$ cat src/rtl/uart_tx_queue.sv
// ---------------------------------------------------------------------------
// uart_tx_queue
//
// Byte queue that sits in front of a UART transmitter. Bytes pushed on
// wr_en are kept in a circular buffer. A small launch FSM hands them to the
// transmitter one at a time. Each hand-off is a one-cycle start pulse with
// the byte on tx_data. The FSM then waits for the transmitter to finish the
// frame before it launches the next byte.
//
// Ports
//   clk       in   single clock, all state updates on its rising edge
//   reset     in   synchronous active-high reset
//   wr_en     in   push request
//   wr_data   in   byte to enqueue
//   full      out  queue holds DEPTH bytes
//   empty     out  queue holds no bytes
//   count     out  number of bytes held, 0..DEPTH
//   overflow  out  one-cycle pulse when a push was dropped because of full
//   tx_busy   in   transmitter busy flag
//   tx_done   in   transmitter one-cycle frame-complete pulse
//   start     out  one-cycle launch pulse to the transmitter
//   tx_data   out  byte for the transmitter, held from one pop to the next
//
// Parameters
//   DEPTH     queue entries, power of two in 2..256
//   CW        count width, derived from DEPTH; leave at its default
// ---------------------------------------------------------------------------
module uart_tx_queue #(
  parameter int DEPTH = 16,
  parameter int CW    = $clog2(DEPTH) + 1
) (
  input  logic          clk,
  input  logic          reset,
  input  logic          wr_en,
  input  logic [7:0]    wr_data,
  output logic          full,
  output logic          empty,
  output logic [CW-1:0] count,
  output logic          overflow,
  input  logic          tx_busy,
  input  logic          tx_done,
  output logic          start,
  output logic [7:0]    tx_data
);

  localparam int AW = $clog2(DEPTH);

  localparam logic [CW-1:0] COUNT_FULL = CW'(DEPTH);
  localparam logic [CW-1:0] COUNT_ZERO = {CW{1'b0}};
  localparam logic [CW-1:0] COUNT_ONE  = CW'(1);
  localparam logic [AW-1:0] PTR_ONE    = AW'(1);
  localparam logic [AW-1:0] PTR_ZERO   = {AW{1'b0}};

  typedef enum logic [1:0] {
    ST_IDLE      = 2'd0,
    ST_LAUNCH    = 2'd1,
    ST_WAIT_BUSY = 2'd2,
    ST_WAIT_DONE = 2'd3
  } state_e;

  state_e        state_q, state_d;
  logic [7:0]    mem_q [DEPTH];
  logic [AW-1:0] wr_ptr_q, wr_ptr_d;
  logic [AW-1:0] rd_ptr_q, rd_ptr_d;
  logic [CW-1:0] count_q, count_d;
  logic          full_q, full_d;
  logic          empty_q, empty_d;
  logic          overflow_q, overflow_d;
  logic          start_q, start_d;
  logic [7:0]    tx_data_q, tx_data_d;
  logic          push_s;
  logic          pop_s;

  // Push and pop decisions for the coming edge.
  // A push is judged against the registered full flag. A pop on the same
  // edge therefore never rescues a write into a full queue: that write is
  // dropped and reported as overflow.
  always_comb begin
    push_s = wr_en & ~full_q;
    pop_s  = (state_q == ST_IDLE) & ~empty_q & ~tx_busy;
  end

  // Next-state logic for the pointers, occupancy, flags and output byte.
  always_comb begin
    wr_ptr_d   = wr_ptr_q;
    rd_ptr_d   = rd_ptr_q;
    count_d    = count_q;
    tx_data_d  = tx_data_q;
    full_d     = full_q;
    empty_d    = empty_q;
    overflow_d = 1'b0;

    // The power-of-two depth lets the pointers wrap by plain overflow.
    if (push_s) begin
      wr_ptr_d = wr_ptr_q + PTR_ONE;
    end else begin
      wr_ptr_d = wr_ptr_q;
    end

    // tx_data only changes on a pop, so it stays stable while start is high.
    if (pop_s) begin
      rd_ptr_d  = rd_ptr_q + PTR_ONE;
      tx_data_d = mem_q[rd_ptr_q];
    end else begin
      rd_ptr_d  = rd_ptr_q;
      tx_data_d = tx_data_q;
    end

    // A simultaneous push and pop leaves the count unchanged.
    case ({push_s, pop_s})
      2'b10:   count_d = count_q + COUNT_ONE;
      2'b01:   count_d = count_q - COUNT_ONE;
      default: count_d = count_q;
    endcase

    // Flags are registered from the next count, so they match count_q.
    full_d     = (count_d == COUNT_FULL);
    empty_d    = (count_d == COUNT_ZERO);
    overflow_d = wr_en & full_q;
  end

  // Launch FSM next-state logic. start is raised only on the IDLE pop.
  always_comb begin
    state_d = state_q;
    start_d = 1'b0;
    case (state_q)
      ST_IDLE: begin
        if (pop_s) begin
          state_d = ST_LAUNCH;
          start_d = 1'b1;
        end else begin
          state_d = ST_IDLE;
          start_d = 1'b0;
        end
      end
      ST_LAUNCH: begin
        state_d = ST_WAIT_BUSY;
      end
      ST_WAIT_BUSY: begin
        // A very short frame can report done before busy is ever seen.
        if (tx_done) begin
          state_d = ST_IDLE;
        end else if (tx_busy) begin
          state_d = ST_WAIT_DONE;
        end else begin
          state_d = ST_WAIT_BUSY;
        end
      end
      ST_WAIT_DONE: begin
        if (tx_done) begin
          state_d = ST_IDLE;
        end else begin
          state_d = ST_WAIT_DONE;
        end
      end
      default: begin
        state_d = ST_IDLE;
      end
    endcase
  end

  // Control and status registers. Reset overrides any push or pop.
  always_ff @(posedge clk) begin
    if (reset) begin
      state_q    <= ST_IDLE;
      wr_ptr_q   <= PTR_ZERO;
      rd_ptr_q   <= PTR_ZERO;
      count_q    <= COUNT_ZERO;
      full_q     <= 1'b0;
      empty_q    <= 1'b1;
      overflow_q <= 1'b0;
      start_q    <= 1'b0;
      tx_data_q  <= 8'h00;
    end else begin
      state_q    <= state_d;
      wr_ptr_q   <= wr_ptr_d;
      rd_ptr_q   <= rd_ptr_d;
      count_q    <= count_d;
      full_q     <= full_d;
      empty_q    <= empty_d;
      overflow_q <= overflow_d;
      start_q    <= start_d;
      tx_data_q  <= tx_data_d;
    end
  end

  // Byte storage. It is not cleared by reset because the pointers already
  // mark every entry invalid. A push is still blocked during reset.
  always_ff @(posedge clk) begin
    if (!reset && push_s) begin
      mem_q[wr_ptr_q] <= wr_data;
    end
  end

  assign full     = full_q;
  assign empty    = empty_q;
  assign count    = count_q;
  assign overflow = overflow_q;
  assign start    = start_q;
  assign tx_data  = tx_data_q;

endmodule

$ cat config.mk
export PLATFORM = asap7
export DESIGN_NAME = uart_tx_queue
export DESIGN_NICKNAME = d
export VERILOG_FILES = /design/src/rtl/uart_tx_queue.sv
export SDC_FILE = /design/constraint.sdc
export NUM_CORES = 1
export LEC_CHECK = 0
export BUFFER_PORTS_ARGS = -buffer_cell BUFx2_ASAP7_75t_R
export CORE_MARGIN = 2
export CORE_UTILIZATION = 25
export CORNER = BC
export CTS_BUF_LIST = BUFx4_ASAP7_75t_R
export CTS_CLUSTER_SIZE = 24
export DETAILED_ROUTE_END_ITERATION = 16
export PLACE_DENSITY = 0.53
export SKIP_CTS_REPAIR_TIMING = 1
export SLEW_MARGIN = 10
export SYNTH_ARGS = -nofsm -noshare
export SYNTH_HDL_FRONTEND = slang
export SYNTH_SLANG_ARGS = --single-unit
$ cat constraint.sdc
# times in ps, capacitances in fF
create_clock -name clk -period 290 [get_ports clk]
set_clock_uncertainty 5 [all_clocks]
set_input_delay 58 -clock clk [delete_from_list [all_inputs] [get_ports clk]]
set_output_delay 58 -clock clk [all_outputs]
set_load 5 [all_outputs]
==> metrics.txt, run 1 <==
status=finished, final reports clean; drt first pass iters=4; pin count of the biggest net entering global routing=67; total track usage=0.0432; Crit Path Max Fanout=6; global-route wire length before repair=3.32 mm; Synth Cell Area=106 µm²; gr ovfl total=0; drc violations=0; sequential share of the synthesized area=0.426; clk sink count=155; number of global-route vias before repair=6002; # placed instances=973; Arr. time, crit path=293 ps; Setup TNS=0 ps; Post-Synthesis Cells=839; number of fill cells=1843; Vias=6703; Synth Area per Inst=0.126 µm²; Clock Latency Late Sink=58 ps; layout cell share with drive strength beyond 1=0.312; max-cap violation count=0; Slew @ Worst Pin=112 ps; final setup vio count=0; crit share post-route=0.849; post-route ant nets=0; startpoint type of the worst setup path=flip-flop; Seq cells post-synth=155; num rows=75; PwrDens=18800 mW/mm²; nature of the critical path endpoint=flip-flop; nets@finish=856; yosys warns=1; Die ar.=605 µm²; area leader, netlist=DFFHQNx1; Crit Path Class=flip-flop to flip-flop; total power=0.00211 W; die width=24.6 µm; final std cells w/o fill=1005; peak supply drop=0.00490 V; final hold violation count=0; clk root buf=BUFx4; Area growth syn-to-layout=5.52%; CTS tree=done; Initial Util=0.255; diode count=0; distinct cell type count after synthesis=34; Synth area leaders=DFFHQNx1 (43%), AO21x1 (9.6%), NAND2x1 (8.0%); Req. time, crit path=336 ps; Reg clk slew, reported paths=20 ps; LEAKAGE=72.0 nW; IO Port Bufs=29; TritonCTS buffer count=17; Via density=6.67; Total Routed Length=2.16 mm; unrepaired setup endpoints after global routing=no; Slew Limit Fails=0; share of the synthesized area in the top cell type=0.426; drt wl/cell=2.15 µm; routability congestion estimate from global placement=0.554; HPWL after DPL=1.43 mm; H-tree depth=4; IO Count=30; Slew headroom=0.650; Longest Clk Path Bufs=2; min cycle time layout=246 ps; Worst Hold Class=input pin to flip-flop; Net Count, Synth=853; Die H=24.6 µm; Fmax=4060 MHz; area of the core=416 µm²; Initial DRC Count=199
[worst paths after layout]
kind         startpoint         end  slack, ps  cells past startpoint
max                full        full         44                      8
max reg2reg        full        full         44                      8
min reg2reg    count[1]    count[1]         39                      1
min             tx_done  state_q[1]         14                      3
[per-stage QoR]
step / utilization / area, µm² / worst slack [ps] / hold WS, ps
after global routing: 0.269 / 112 / 37.2 / 9.50
after CTS: 0.269 / 112 / 44.1 / 9.79
after global placement: 0.262 / 109 / 17.9 / 38.3
after detailed placement: 0.262 / 109 / 18.5 / 38.6
after floorplan: - / 106 / 42.9 / 36.5
final: 0.269 / 112 / 43.7 / 14.1
[registers in the layout, summed over array words and instances (netlist names)]
register / cells
rd_ptr_q: 4
start: 1
empty: 1
state_q: 2
count: 5
full: 1
mem_q: 128
wr_ptr_q: 4
overflow: 1
tx_data: 8
[synthesized netlist by cell type (all sizes together)]
library cell / number
OA31: 1
OA21: 56
AO21: 116
AND2: 41
OR3: 8
NOR3: 3
AND3: 16
FA: 1
NAND2: 98
OAI21: 1
INV: 92
AO22: 2
OA211: 65
XNOR2: 8
OR2: 7
DFFHQN: 155
BUF: 64
AOI21: 11
OR4: 11
AND5: 3
NOR2: 78
AND4: 2
[logic make-up (layout without fill, tap and decap cells)]
family,after synthesis,after routing,share of synthesized area
compound gates,252,252,0.239
xor+xnor,8,8,0.0124
fa+ha+maj,1,1,0.00192
buf+inv,156,172,0.0911
flops,155,155,0.426
simple gates,267,267,0.230
[critical path, cell delays in order (launching register included)]
cell and delay (ps):
DFFHQNx1 54, NAND2x2 17, AND5x2 38, FAx1 28
OR4x1 31, INVx1 7, AO21x1 17, XNOR2x2 23
AND3x2 20
[area by class of cell]
class	instances	area [µm²]	share of cell area
multi-input cells	528	51.2	0.458
clock inverters	13	1.17	0.0104
clock buffers	19	1.94	0.0173
repair buffers	48	3.95	0.0353
inverters	92	4.08	0.0365
flip-flops and latches	155	45.2	0.404
well taps	150	4.37	0.0391
[layer usage]
layer	wire length, µm	part of all wire	up-vias	track usage
M1	-	-	2753	-
M2	1010	0.47	3706	0.109
M3	986	0.46	217	0.0792
M4	125	0.058	27	0.0125
M5	34	0.016	0	0.0103
M6	0	0	0	0
M7	0	0	-	0
[power by group]
| group | switching, W | leakage (nW) | internal [W] | total (W) |
|---|---|---|---|---|
| combinational | 0.000258 | 48.1 | 0.000296 | 0.000554 |
| clock | 0.000323 | 2.33 | 0.000186 | 0.000509 |
| sequential | 0.0000823 | 21.6 | 0.000963 | 0.00105 |
| total | 0.000663 | 72.0 | 0.00144 | 0.00211 |
[placed cells by master (no fill, tap or decap), drive strengths merged]
cell type / n
AND2: 41
OAI21: 1
AND5: 3
DFFHQN: 155
BUF: 67
AND3: 16
AND4: 2
AO21: 116
INV: 105
OR4: 11
OR2: 7
OA21: 56
NAND2: 98
AO22: 2
OR3: 8
NOR3: 3
OA31: 1
AOI21: 11
FA: 1
OA211: 65
NOR2: 78
XNOR2: 8
Note: power is estimated with default switching activity, not from simulation.
==> run 2, diff against run 1 <==
- clock period: 290 -> 229 ps (I/O delays scaled with it)
==> metrics.txt, run 2 (synthesis results as in run 1) <==
max-cap violation count=0 (unchanged); IO Port Bufs=29 (unchanged); TritonCTS buffer count=17 (unchanged); Crit Path Class=flip-flop to flip-flop; final hold violation count=0 (unchanged); Slowest cell on crit path=DFFHQNx2; fin util=0.277 (+0.00726); Slew headroom=0.737 (+0.0868); final std cells w/o fill=1030 (+2.5%); Worst Hold Class=input pin to flip-flop; Largest Register=mem_q; hold path start=reset; min cycle time layout=221 ps (-25.1 ps); clk root buf=BUFx4; Sw Ratio=0.312 (-0.00225); Slew @ Worst Pin=84.2 ps (-27.8 ps); num rows=75 (unchanged); drt wl/cell=2.12 µm (-1.6%); Worst Setup SP=rd_ptr_q[0]; status=finished, final reports clean; PnR worst setup slack=7.84 ps (-35.9 ps); area of the core=416 µm² (unchanged); Total Routed Length=2.18 mm (+0.88%); PwrDens=23500 mW/mm² (+25%); Sw Pwr=0.000844 W (+27%); number of global-route vias before repair=6047 (+0.75%); Via density=6.62 (-0.81%); Longest Clk Path Bufs=2 (unchanged); commonest non-fill, non-tap cells in the layout=DFFHQNx1 (153), AO21x1 (116), NAND2x1 (97), INVx1 (90), NOR2x1 (78); IO Count=30 (unchanged); nets@finish=881 (+2.9%); die width=24.6 µm (unchanged); Fmax=4520 MHz (+11%); pre-CTS setup slack=-7.95 ps (-26.5 ps); combinational fraction of design power=0.275 (+0.012); total power=0.00270 W (+28%); Slew Limit Fails=0 (unchanged); HPWL after DPL=1.49 mm (+4.0%); Initial DRC Count=122 (-39%); Vias=6814 (+1.7%); gr ovfl total=0 (unchanged); total track usage=0.0432 (about the same); worst-path cell chain=BUFx6f -> NAND2x1 -> OA211x2 -> INVx1 -> OA211x2 -> OR4x1 -> AOI21x1; pin count of the biggest net entering global routing=40 (-40%); CP Buf/Inv Count=2 (+1); clk sink count=155 (unchanged); H-tree depth=4 (unchanged); internal power=0.00186 W (+29%); crit share post-route=0.966 (+0.116); Area growth syn-to-layout=8.37%; Clock Latency Late Sink=57 ps (about the same); Setup TNS=0 ps (unchanged); Req. time, crit path=273 ps (-63 ps); Arr. time, crit path=265 ps (-27 ps); Crit Path Max Fanout=39 (+33); Flop pwr share=0.486 (-0.010); diode count=0 (unchanged); post-route ant nets=0 (unchanged); peak supply drop=0.00679 V (+39%); drt first pass iters=4 (unchanged); Clk pwr share=0.239 (-0.002); LEAKAGE=76.4 nW (+6.1%); Die ar.=605 µm² (unchanged); startpoint type of the worst setup path=flip-flop; layout cell share with drive strength beyond 1=0.333 (+0.0207); crit-path most repeated cell=OA211x2; drc violations=0 (unchanged); unrepaired setup endpoints after global routing=no; Die H=24.6 µm (unchanged); Worst R2R Start=rd_ptr_q[0]; most common cell after layout, fill and taps aside=DFFHQNx1; routability congestion estimate from global placement=0.558 (+0.61%); final setup vio count=0 (unchanged); CTS tree=done; # placed instances=997 (+2.5%); crit-path max cell delay=48 ps (-6 ps); Reg clk slew, reported paths=20 ps (about the same); nature of the critical path endpoint=flip-flop; global-route wire length before repair=3.33 mm (+0.30%); Initial Util=0.255 (unchanged); max reg flops=128 (unchanged); family with the most delay on the worst path=compound AO/OA/AOI/OAI gates
[run 2: area by class of cell]
type	instances	area (µm²)
fillers	1849	301
flip-flops and latches	155	45.2
repair buffers	73	6.94
clock buffers	19	1.94
clock inverters	13	1.18
multi-input cells	528	51.2
inverters	92	4.08
well taps	150	4.37
[run 2: routing by layer]
metal / wire, µm / vias to the layer above / global-route usage / part of all wire
M5: 29 / 0 / 0.00888 / 0.013
M1: - / 2803 / - / -
M4: 133 / 20 / 0.0142 / 0.061
M7: 0 / - / 0 / 0
M3: 970 / 213 / 0.0789 / 0.44
M2: 1050 / 3778 / 0.109 / 0.48
M6: 0 / 0 / 0 / 0
[run 2: worst min-delay path, delay by kind of cell]
kind                   cells  cell delay, ps
buffers and inverters      2              21
AND/OR/NAND/NOR            1              12
[run 2: final timing paths]
check	cells after the start	end	slack (ps)
max	7	tx_data[3]	8
min	3	wr_ptr_q[0]	5
max reg2reg	7	tx_data[3]	8
min reg2reg	2	mem_q[14][3]	39
[run 2: per-stage QoR]
| step | hold WS [ps] | instance area (µm²) |
|---|---|---|
| floorplan | 36.5 | 106 |
| global placement | 39.0 | 112 |
| detailed placement | 38.7 | 112 |
| CTS | -2.06 | 115 |
| global route | 1.77 | 115 |
| finish | 4.61 | 115 |
[run 2: power by group through the flow]
stage	clock [W]	sequential [W]	combinational, W
global route	0.000683	0.00132	0.000782
detailed placement	0	0.00135	0.000745
floorplan	0	0.00135	0.000626
CTS	0.000659	0.00131	0.000748
finish	0.000646	0.00131	0.000742
global placement	0	0.00136	0.000744
